[src/rtl/pipe_stage_reg.sv]
// pipe_stage_reg: two-entry skid pipeline register with flush, hold, retire history and transfer counter.
module pipe_stage_reg #(
    parameter int WIDTH      = 32,
    parameter int HIST_DEPTH = 2
) (
    input  logic                        CLK,
    input  logic                        RST,
    input  logic                        in_valid,
    output logic                        in_ready,
    input  logic [WIDTH-1:0]            in_data,
    output logic                        out_valid,
    input  logic                        out_ready,
    output logic [WIDTH-1:0]            out_data,
    input  logic                        flush,
    input  logic                        hold,
    output logic [1:0]                  occupancy,
    output logic [HIST_DEPTH*WIDTH-1:0] hist_data,
    output logic [HIST_DEPTH-1:0]       hist_valid,
    output logic [15:0]                 xfer_count
);
    typedef enum logic [1:0] {EMPTY = 2'd0, ONE = 2'd1, TWO = 2'd2} state_t;
    state_t           state, state_nx;
    logic [WIDTH-1:0] m, s, m_nx, s_nx;
    logic [WIDTH-1:0] hist_q [HIST_DEPTH];
    logic             acc, xfer;
    assign in_ready  = (state != TWO) && !hold && !flush;
    assign out_valid = (state != EMPTY) && !hold && !flush;
    assign out_data  = m;
    assign occupancy = state;
    assign acc       = in_valid && in_ready;
    assign xfer      = out_valid && out_ready;
    always_comb begin
        state_nx = state;
        m_nx     = m;
        s_nx     = s;
        if (flush) begin
            state_nx = EMPTY;
            m_nx     = '0;
            s_nx     = '0;
        end else begin
            case (state)
                EMPTY: if (acc) begin
                    state_nx = ONE;
                    m_nx     = in_data;
                end
                ONE: if (acc && !xfer) begin
                    state_nx = TWO;
                    s_nx     = in_data;
                end else if (xfer && !acc) begin
                    state_nx = EMPTY;
                    m_nx     = '0;
                end else if (acc && xfer) begin
                    m_nx     = in_data;
                end
                TWO: if (xfer) begin
                    state_nx = ONE;
                    m_nx     = s;
                    s_nx     = '0;
                end
                default: begin
                    state_nx = EMPTY;
                    m_nx     = '0;
                    s_nx     = '0;
                end
            endcase
        end
    end
    always_ff @(posedge CLK) begin
        if (RST) begin
            state <= EMPTY;
            m     <= '0;
            s     <= '0;
        end else begin
            state <= state_nx;
            m     <= m_nx;
            s     <= s_nx;
        end
    end
    // xfer is already gated by hold and flush, so history only moves on real retirements
    always_ff @(posedge CLK) begin
        if (RST) begin
            for (int k = 0; k < HIST_DEPTH; k++) hist_q[k] <= '0;
            hist_valid <= '0;
            xfer_count <= '0;
        end else if (xfer) begin
            for (int k = HIST_DEPTH - 1; k > 0; k--) begin
                hist_q[k]     <= hist_q[k-1];
                hist_valid[k] <= hist_valid[k-1];
            end
            hist_q[0]     <= m;
            hist_valid[0] <= 1'b1;
            xfer_count    <= xfer_count + 16'd1;
        end
    end
    for (genvar g = 0; g < HIST_DEPTH; g++) begin : g_hist
        assign hist_data[g*WIDTH +: WIDTH] = hist_q[g];
    end
endmodule

[config.mk]
export PLATFORM = asap7
export DESIGN_NAME = pipe_stage_reg
export DESIGN_NICKNAME = d
export VERILOG_FILES = /design/src/rtl/pipe_stage_reg.sv
export SDC_FILE = /design/constraint.sdc
export NUM_CORES = 1
export LEC_CHECK = 0
export BUFFER_PORTS_ARGS = -buffer_cell BUFx4_ASAP7_75t_R
export CELL_PAD_IN_SITES_DETAIL_PLACEMENT = 1
export CELL_PAD_IN_SITES_GLOBAL_PLACEMENT = 2
export CORE_ASPECT_RATIO = 1.25
export CORE_MARGIN = 1
export CORE_UTILIZATION = 33
export CORNER = BC
export CTS_BUF_LIST = BUFx8_ASAP7_75t_R
export DETAILED_ROUTE_END_ITERATION = 8
export PLACE_DENSITY_LB_ADDON = 0.1
export SLEW_MARGIN = 20
export SYNTH_ARGS = -nofsm -noshare
export SYNTH_HDL_FRONTEND = slang
export SYNTH_SLANG_ARGS = --single-unit
[constraint.sdc]
# times in ps, capacitances in fF
create_clock -name CLK -period 168 [get_ports CLK]
set_clock_uncertainty 5 [all_clocks]
set_input_delay 0 -clock CLK [delete_from_list [all_inputs] [get_ports CLK]]
set_output_delay 0 -clock CLK [all_outputs]
set_load 10 [all_outputs]
==> flow_summary_export.csv, run 1 <==
group,metric,value,unit
clocking,clk_pin_slew_worst_paths,13,ps
cells_and_area,drive_above_1_share,0.468,
floorplan,num_rows,75,
logic_synthesis,yosysSeqAreaShare,0.387,
logic_synthesis,syn_avg_cell_area,0.124,um2
clocking,clkLatencyLatePin,50,ps
logic_synthesis,ys_ff_latch,148,
logic_synthesis,synth_area_leader_cell,"DFFHQNx1",
floorplan,start_util,0.336,
power,p_leak,116,nW
routing,vias,9063,
run,drv_cap,0,
routing,drt-wirelength-per-cell,2.26,um
critical_path,startpoint_type,"flip-flop",
timing,tightest_slew,60.4,ps
placement,io_buffers,155,
logic_synthesis,yosys-top-cells-count,"INVx1, DFFHQNx1, NAND2x1",
routing,drt-pass1-iter-count,4,
logic_synthesis,synth_area_leaders,"DFFHQNx1, OA211x2, NAND2x1",
global_routing,grt_pass1_wl,4630,um
global_routing,grt_max_degree,30,
cells_and_area,antenna_cells,0,
critical_path,cp-end-kind,"flip-flop",
clocking,htree_num_levels,4,
placement,gp_congestion,0.553,
cells_and_area,final_nets,1240,
floorplan,die-area,415,um2
routing,drt_iter0_drc,149,
timing,slew-limit-headroom,0.811,
logic_synthesis,synth_nets,937,
placement,dpl.hpwl,2090,um
global_routing,overflow,0,
logic_synthesis,ys.flop_type,"DFFHQNx1",
cells_and_area,final_core_util,0.466,
logic_synthesis,synth_area,111,um2
timing,hold_viol,0,
clocking,clk_path_buf_depth,2,
floorplan,die_h,22.5,um
timing,slew_viol_final,0,
clocking,cts_tree,"done",
cells_and_area,area_growth,38.7,%
outcome,run_status,"complete, but fails checks",
clocking,root_buffer,"BUFx8",
power,p_per_area,17700,nW/um2
timing,rsz0062_at_grt,"yes",
critical_path,cp.required,202,ps
clocking,cts.sinks,148,
floorplan,die_w,18.4,um
critical_path,critPathKind,"flip-flop to flip-flop",
timing,fin_ws,-17.8,ps
worst_hold_path,min_path_type,"input pin to flip-flop",
logic_synthesis,yosysWarnings,1,
logic_synthesis,netlist.area_leader.share,0.387,
global_routing,grt_pass1_vias,8668,
clocking,numCtsBuffers,17,
routing,vias_per_cell,6.64,
global_routing,track_usage,0.0875,
logic_synthesis,postSynth.asyncResetShare,0,
power,vdd_ir_drop_max,8480,uV
routing,route.detailed.drc,0,
routing,ant_nets,0,
routing,wirelength,3090,um
critical_path,reg2reg_depth,8,
timing,fmax,5380,MHz
timing,setup_viol,132,
critical_path,cp_max_fo,8,
floorplan,io_pins,156,
timing,finalCritPeriodShare,1.11,
logic_synthesis,yosysMostFrequentCell,"INVx1",
timing,period_minus_slack,186,ps
floorplan,coreArea,331,um2
logic_synthesis,synth_cell_types,35,
critical_path,arrival,220,ps
worst_hold_path,whs_path_depth,5,
outcome,violations,"setup timing",
placement,dp_slack,-22.0,ps
logic_synthesis,syn_inst,899,
layer usage:
layer	wire, um	GRT usage	up-vias
M3	1530	0.181	328
M4	135	0.0181	76
M2	1360	0.204	4971
M1	-	-	3688
M6	0	0	0
M7	0	0	-
M5	65	0.0210	0
state kept, by name, indices dropped and copies added, names as in the netlist:
name        flops
xfer_count     16
s              32
hist_valid      2
occupancy       2
hist_q         64
out_data       32
critical path: stages (launching register included):
cell and delay (ps):
DFFHQNx2 45, BUFx6f 16, BUFx6f 12, BUFx6f 12, NOR2x2 6, AO31x2 24
BUFx6f 19, OR3x1 24, AOI21x1 8
power by group:
part / total [W] / internal [W] / leakage [nW] / switching (W)
Sequential: 0.00135 / 0.00134 / 24.5 / 0.00000776
Combinational: 0.000311 / 0.000149 / 88.0 / 0.000162
Clock: 0.00107 / 0.000524 / 3.47 / 0.000550
Total: 0.00273 / 0.00201 / 116 / 0.000720
layout by cell type, fill, tap and decap left out, drive strengths merged, types with 22 or more instances in the layout:
cell type | synthesis | routed
AND4 | 36 | 36
AO21 | 57 | 57
AOI21 | 34 | 34
AOI221 | 32 | 32
BUF | 89 | 391
DFFHQN | 148 | 148
INV | 153 | 167
NAND2 | 81 | 81
NOR2 | 25 | 25
OA21 | 22 | 22
OA211 | 68 | 68
OR3 | 71 | 71
OR4 | 40 | 40
final timing paths:
kind	start	endpoint	slack [ps]
setup / recovery	occupancy[1]	s[6]	-18
hold / removal	in_data[10]	out_data[10]	3
setup reg to reg	occupancy[1]	s[6]	-18
hold reg to reg	s[10]	s[10]	41
final cells by class:
| class | instances | area, um2 |
|---|---|---|
| Clock buffer | 18 | 3.15 |
| Clock inverter | 14 | 1.06 |
| Fill cell | 2206 | 177 |
| Inverter | 153 | 6.79 |
| Multi-Input combinational cell | 509 | 56.7 |
| Sequential cell | 148 | 43.2 |
| Tap cell | 150 | 4.37 |
| Timing Repair Buffer | 373 | 39.2 |
metrics by stage:
| stage | cell area (um2) | cells | power, W | TNS [ps] | hold slack, ps |
|---|---|---|---|---|---|
| 2_1_floorplan | 113 | 899 | 0.00156 | -309 | 6.96 |
| 3_3_place_gp | 134 | 1195 | 0.00164 | -1875 | 25.9 |
| 3_5_place_dp | 134 | 1195 | 0.00164 | -2158 | 26.3 |
| 4_1_cts | 149 | 1351 | 0.00274 | -1592 | 0.161 |
| 5_1_grt | 154 | 1365 | 0.00280 | -2034 | 0.688 |
| 6_report | 154 | 1365 | 0.00273 | -1481 | 2.53 |
cell families after synthesis:
group           synth area share
simple gates               0.233
buf+inv                    0.124
flops                      0.387
compound gates             0.250
xor+xnor                 0.00576
timing repair:
| item | in CTS | in global routing |
|---|---|---|
| hold buffers | 101 | 0 |
| setup buffers | 10 | 3 |
| pin swaps | 49 | 72 |
| gates resized for setup | 57 | 72 |
| endpoints found under the setup margin | 148 | 148 |
| gates cloned | 13 | 11 |
| hold endpoints to repair | 71 | 0 |
(Power assumes the default switching activity.)
==> run 2, diff against run 1 <==
CORE_ASPECT_RATIO = 0.5   (was 1.25)
==> run 2 against run 1 <==
Compared with the run above:
- the run still ends with setup timing unresolved
- routed wire length up 10%
- critical endpoint is now out_data[3]
- combinational power rose by 2%
- final area increased by 0.41%
- worst hold slack better by 1.1 ps
- sequential power barely moved
- core utilization is 0.53 points higher
- highest routed layer unchanged
- register-to-register slack worse by 15 ps
- maximum frequency shrank 7.4%
- clock-buffer cell count unchanged
- sequential share of layout area down 0.10 points
- largest cell class unchanged
==> flow_summary_export.csv, run 2 (same netlist as run 1, synthesis figures left out) <==
group,metric,value,unit
outcome,run_status,"complete, but fails checks",
global_routing,track_usage,0.0939,
critical_path,arrival,237,ps
critical_path,path_cells,"BUFx6f > BUFx6f > BUFx16f > BUFx12f > BUFx3 > NOR2x2 > AO21x1 > AND4x1 > AO21x1",
cells_and_area,final_common_cell,"BUFx4",
placement,io_buffers,155,
timing,fmax,4980,MHz
routing,m4_length,182,um
routing,ant_nets,0,
floorplan,start_util,0.339,
critical_path,slowest_delay,44,ps
floorplan,coreArea,329,um2
placement,dpl.hpwl,2280,um
clocking,cts_tree,"done",
critical_path,cp.required,204,ps
routing,wl_m3,1560,um
timing,rsz0062_at_grt,"yes",
routing,vias,9652,
power,vdd_ir_drop_max,6270,uV
timing,setup_tns,-2427,ps
timing,finalCritPeriodShare,1.19,
routing,vias_per_cell,7.18,
critical_path,reg2reg_depth,9,
floorplan,die_h,15.0,um
global_routing,grt_max_degree,52,
run,drv_cap,0,
cells_and_area,area_growth,39.2,%
clocking,cts.sinks,148,
routing,wirelength_m2,1560,um
critical_path,startpoint_type,"flip-flop",
floorplan,io_pins,156,
cells_and_area,antenna_cells,0,
cells_and_area,top_register,"hist_q",
critical_path,critPathKind,"flip-flop to flip-flop",
timing,tightest_slew,97.2,ps
clocking,htree_num_levels,4,
cells_and_area,largest_reg_flops,64,
routing,drt_iter0_drc,309,
clocking,numCtsBuffers,17,
timing,period_minus_slack,201,ps
power,p_leak,118,nW
critical_path,ff2ff_setup_slack,-33,ps
clocking,root_buffer,"BUFx8",
cells_and_area,drive_above_1_share,0.462,
clocking,clk_pin_slew_worst_paths,13,ps
worst_hold_path,hp-start,"in_data[17]",
timing,slew_viol_final,0,
timing,fin_ws,-32.6,ps
routing,route.detailed.drc,0,
worst_hold_path,whs_path_depth,5,
routing,drt-pass1-iter-count,3,
routing,drt-wirelength-per-cell,2.53,um
clocking,clkLatencyLatePin,51,ps
routing,wirelength,3400,um
placement,gp_congestion,0.561,
global_routing,grt_pass1_vias,8796,
clocking,clk_path_buf_depth,2,
floorplan,num_rows,47,
critical_path,reg2reg_to,"out_data[3]",
cells_and_area,final_nets,1252,
timing,hold_viol,0,
cells_and_area,mostFrequentLayoutCells,"BUFx4, INVx1, DFFHQNx1, BUFx2, NAND2x1",
timing,slew-limit-headroom,0.696,
global_routing,grt_pass1_wl,4940,um
power,p_per_area,18000,nW/um2
floorplan,die_w,28.0,um
critical_path,cp-end-kind,"flip-flop",
critical_path,cp_max_fo,8,
worst_hold_path,min_path_type,"input pin to flip-flop",
cells_and_area,final_cells,1345,
timing,setup_viol,149,
critical_path,worst_path_max_delay_cell,"DFFHQNx2",
outcome,violations,"setup timing",
global_routing,overflow,0,
placement,dpl.cell_count,1156,
floorplan,die-area,419,um2
critical_path,rr_startpoint,"occupancy[1]",
worst_hold_path,min_to,"out_data[17]",
==> run 2: cell count changes in the layout (fill, tap and decap cells not counted), sizes merged <==
cell / before / now
BUF: 391 / 402
CKINVDC: 0 / 1
INV: 167 / 166
OA211: 68 / 69
==> run 2: metrics by stage <==
| step | util | hold WS [ps] | cell area (um2) | worst slack, ps | power (W) |
|---|---|---|---|---|---|
| finish | 0.471 | 3.64 | 155 | -32.6 | 0.00279 |
| global route | 0.471 | 0.563 | 155 | -37.5 | 0.00286 |
| CTS | 0.450 | 0.0540 | 148 | -23.1 | 0.00279 |
| detailed placement | 0.401 | 26.4 | 132 | -26.6 | 0.00164 |
| global placement | 0.401 | 26.1 | 132 | -24.5 | 0.00164 |
| floorplan | - | 6.96 | 113 | -21.1 | 0.00156 |
==> run 2: how the worst max path moves through the flow <==
stage	start	to	slack, ps
after floorplan	occupancy[1]	xfer_count[12]	-21
after global placement	occupancy[1]	out_data[10]	-24
after detailed placement	occupancy[1]	out_data[10]	-27
after CTS	occupancy[1]	occupancy[1]	-23
after global routing	occupancy[1]	out_data[3]	-37
final	occupancy[1]	out_data[3]	-33
==> run 2: area by class of cell <==
type	count	area, um2
inverter	153	6.84
tap	118	3.44
clock buffer	18	3.15
timing repair buffer	384	41.0
fill	2151	174
multi-input combinational	510	55.9
sequential	148	43.2
clock inverter	14	1.49
==> run 2: layer usage <==
layer / vias to the layer above / GRT usage / part of all wire
M1: 3715 / - / -
M2: 5368 / 0.238 / 0.46
M3: 428 / 0.172 / 0.46
M4: 141 / 0.0253 / 0.054
M5: 0 / 0.0233 / 0.030
M6: 0 / 0 / 0
M7: - / 0 / 0
==> run 2: repair_timing <==
action / CTS / global route
endpoints found under the hold margin: 75 / 0
gates cloned: 9 / 11
resized for setup: 40 / 84
setup buffers: 12 / 24
hold buffers: 101 / 0
pin swaps: 24 / 34
setup endpoints to repair: 149 / 134
==> run 2: power breakdown <==
part / internal, W / switching (W)
Combinational: 0.000151 / 0.000166
Clock: 0.000537 / 0.000593
Sequential: 0.00134 / 0.00000801
Total: 0.00203 / 0.000767
==> run 2: worst max-delay path: cells and delay by family, from the launching register on <==
family | cells | cell delay (ps)
AND/OR/NAND/NOR | 2 | 30
AO/OA/AOI/OAI | 2 | 28
buffers and inverters | 5 | 79
flip-flops | 1 | 44
==> run 3, diff against run 2 <==
ABC_AREA = 1   (was unset)
==> run 3 against run 2 <==
Compared with the run above:
- the flow still finishes with violations (setup timing)
- synthesized area is 6.2% lower
- critical path type unchanged
- non-clock buffer count is 38 lower
- critical path depth stayed put
- combinational power is 49% higher
==> flow_summary_export.csv, run 3 <==
group,metric,value,unit
floorplan,die-area,396,um2
placement,dpl.cell_count,1124,
cells_and_area,design_area,150,um2
routing,wirelength,2850,um
power,p_leak,114,nW
timing,tightest_slew,79.2,ps
cells_and_area,multi_input_area,53.6,um2
logic_synthesis,synth_area_leader_cell,"DFFHQNx1",
logic_synthesis,yosysSeqAreaShare,0.413,
routing,m4_length,135,um
global_routing,grt_max_degree,26,
logic_synthesis,ys_ff_latch,148,
critical_path,path_cells,"BUFx3 > NAND2x2 > NAND3x1 > BUFx3 > NAND2x2 > BUFx6f > AO21x1 > NOR2x1 > NOR2x1",
clocking,root_buffer,"BUFx8",
power,p_int,0.00215,W
logic_synthesis,yosysMostFrequentCell,"INVx1",
clocking,htree_num_levels,4,
run,drv_cap,0,
clocking,clkLatencyLatePin,50,ps
timing,slew-limit-headroom,0.753,
timing,slew_viol_final,0,
power,switching_share,0.275,
placement,placed_cell_area,129,um2
timing,fmax,4990,MHz
routing,vias_per_cell,6.42,
cells_and_area,drive_above_1_share,0.496,
logic_synthesis,syn_avg_cell_area,0.129,um2
routing,drt-wirelength-per-cell,2.27,um
cells_and_area,antenna_cells,0,
cells_and_area,mostFrequentLayoutCells,"INVx1, BUFx4, DFFHQNx1, NOR2x1, BUFx3",
timing,fin_ws,-32.4,ps
timing,setup_viol,150,
global_routing,overflow,0,
power,p_per_area,19800,nW/um2
cells_and_area,final_nets,1161,
cells_and_area,fillers,1984,
critical_path,critPathKind,"flip-flop to flip-flop",
placement,dpl.hpwl,1990,um
logic_synthesis,ys.flop_type,"DFFHQNx1",
clocking,cts_tree,"done",
placement,gp_congestion,0.546,
logic_synthesis,synth_fa_ha_area_frac,0,
floorplan,num_rows,46,
cells_and_area,seqCellArea,43.2,um2
floorplan,coreArea,312,um2
floorplan,start_util,0.335,
critical_path,critPathTopFamily,"simple AND/OR/NAND/NOR gates",
routing,vias,8041,
logic_synthesis,yosysWarnings,1,
timing,finalCritPeriodShare,1.19,
logic_synthesis,synth_nets,847,
critical_path,crit_buf_inv,3,
routing,ant_nets,0,
clocking,cts.sinks,148,
clocking,numCtsBuffers,17,
routing,wirelength_m2,1300,um
logic_synthesis,yosys-top-cells-count,"INVx1, DFFHQNx1, AO22x1",
timing,whs,2.45,ps
placement,dp_slack,-46.2,ps
global_routing,grt_pass1_wl,4290,um
worst_hold_path,min_path_type,"input pin to flip-flop",
timing,rsz0062_at_grt,"yes",
critical_path,startpoint_type,"flip-flop",
clocking,clk_path_buf_depth,2,
cells_and_area,area_growth,43.8,%
logic_synthesis,synth_area,104,um2
floorplan,io_pins,156,
logic_synthesis,synth_area_leaders,"DFFHQNx1, AO22x1, OAI21x1",
power,switching_power,0.000815,W
logic_synthesis,netlist.area_leader.share,0.413,
timing,period_minus_slack,200,ps
logic_synthesis,synth_cell_types,25,
power,p_clk_frac,0.382,
global_routing,track_usage,0.0879,
power,comb_power_share,0.159,
routing,drt_iter0_drc,94,
logic_synthesis,syn_inst,809,
power,power_frac_seq,0.458,
floorplan,die_w,27.2,um
outcome,violations,"setup timing",
cells_and_area,largest_reg_flops,64,
logic_synthesis,synth_comb_area_leader,"compound AO/OA/AOI/OAI gates",
critical_path,slowest_delay,50,ps
critical_path,cp_max_fo,10,
outcome,run_status,"complete, but fails checks",
logic_synthesis,synthSimpleGateAreaFrac,0.228,
critical_path,cp.required,204,ps
routing,drt-pass1-iter-count,3,
global_routing,grt_pass1_vias,7809,
logic_synthesis,postSynth.asyncResetShare,0,
cells_and_area,final_cells,1252,
logic_synthesis,synth_compound_area_frac,0.247,
critical_path,arrival,236,ps
routing,wl_m3,1310,um
clocking,clk_pin_slew_worst_paths,13,ps
power,vdd_ir_drop_max,6440,uV
cells_and_area,top_register,"hist_q",
placement,io_buffers,155,
critical_path,cp-end-kind,"flip-flop",
floorplan,die_h,14.6,um
logic_synthesis,synth-xor-area-share,0,
critical_path,worst_path_max_delay_cell,"DFFHQNx2",
routing,route.detailed.drc,0,
timing,hold_viol,0,
[run 3: metrics by stage]
stage	utilization	TNS [ps]	power, W
after floorplan	-	-3214	0.00168
after global placement	0.414	-4978	0.00179
after detailed placement	0.414	-5376	0.00179
after CTS	0.475	-3314	0.00297
after global routing	0.482	-4469	0.00304
final	0.482	-3688	0.00297
[run 3: layout make-up]
type	instances	area share
multi-input combinational	452	0.357
clock buffer	20	0.0233
timing repair buffer	346	0.255
clock inverter	12	0.00786
inverter	158	0.0473
tap	116	0.0225
sequential	148	0.287
[run 3: power groups by stage]
stage,Sequential (W),Combinational (W),Clock [W]
after detailed placement,0.00140,0.000384,0
final,0.00136,0.000473,0.00113
after global placement,0.00140,0.000382,0
after floorplan,0.00140,0.000281,0
after global routing,0.00136,0.000490,0.00119
after CTS,0.00136,0.000460,0.00115
[run 3: what timing repair did]
| action | in CTS | in global routing |
|---|---|---|
| setup buffers | 22 | 3 |
| cloned | 27 | 2 |
| pin swaps | 85 | 84 |
| endpoints found under the setup margin | 150 | 151 |
| hold buffers | 43 | 1 |
| hold endpoints to repair | 71 | 1 |
| gates resized for setup | 168 | 61 |
[run 3: worst reg2reg max path: cells and delay by family (launching register included)]
family	cells	stage delay [ps]
DFF	1	50
and+or+nand+nor	5	60
AOI/OAI and AO/OA	1	20
buffers and inverters	3	58
[run 3: routing by layer]
layer / part of all wire / global-route usage
M2: 0.46 / 0.214
M3: 0.46 / 0.168
M4: 0.047 / 0.0242
M5: 0.036 / 0.0220
M6: 0 / 0
M7: 0 / 0
[run 3: cells by family (layout without fill, tap and decap cells)]
group / count (synthesis) / count (layout)
DFF: 148 / 148
AOI/OAI and AO/OA: 219 / 219
and+or+nand+nor: 232 / 233
buffers and inverters: 210 / 536
[run 3: worst paths after layout]
path	startpoint	endpoint	slack (ps)	cells after the start
max reg2reg	occupancy[0]	out_data[31]	-32	9
min	in_data[22]	s[22]	2	6
min reg2reg	hist_q[0][38]	hist_q[0][38]	39	2
max	occupancy[0]	out_data[31]	-32	9
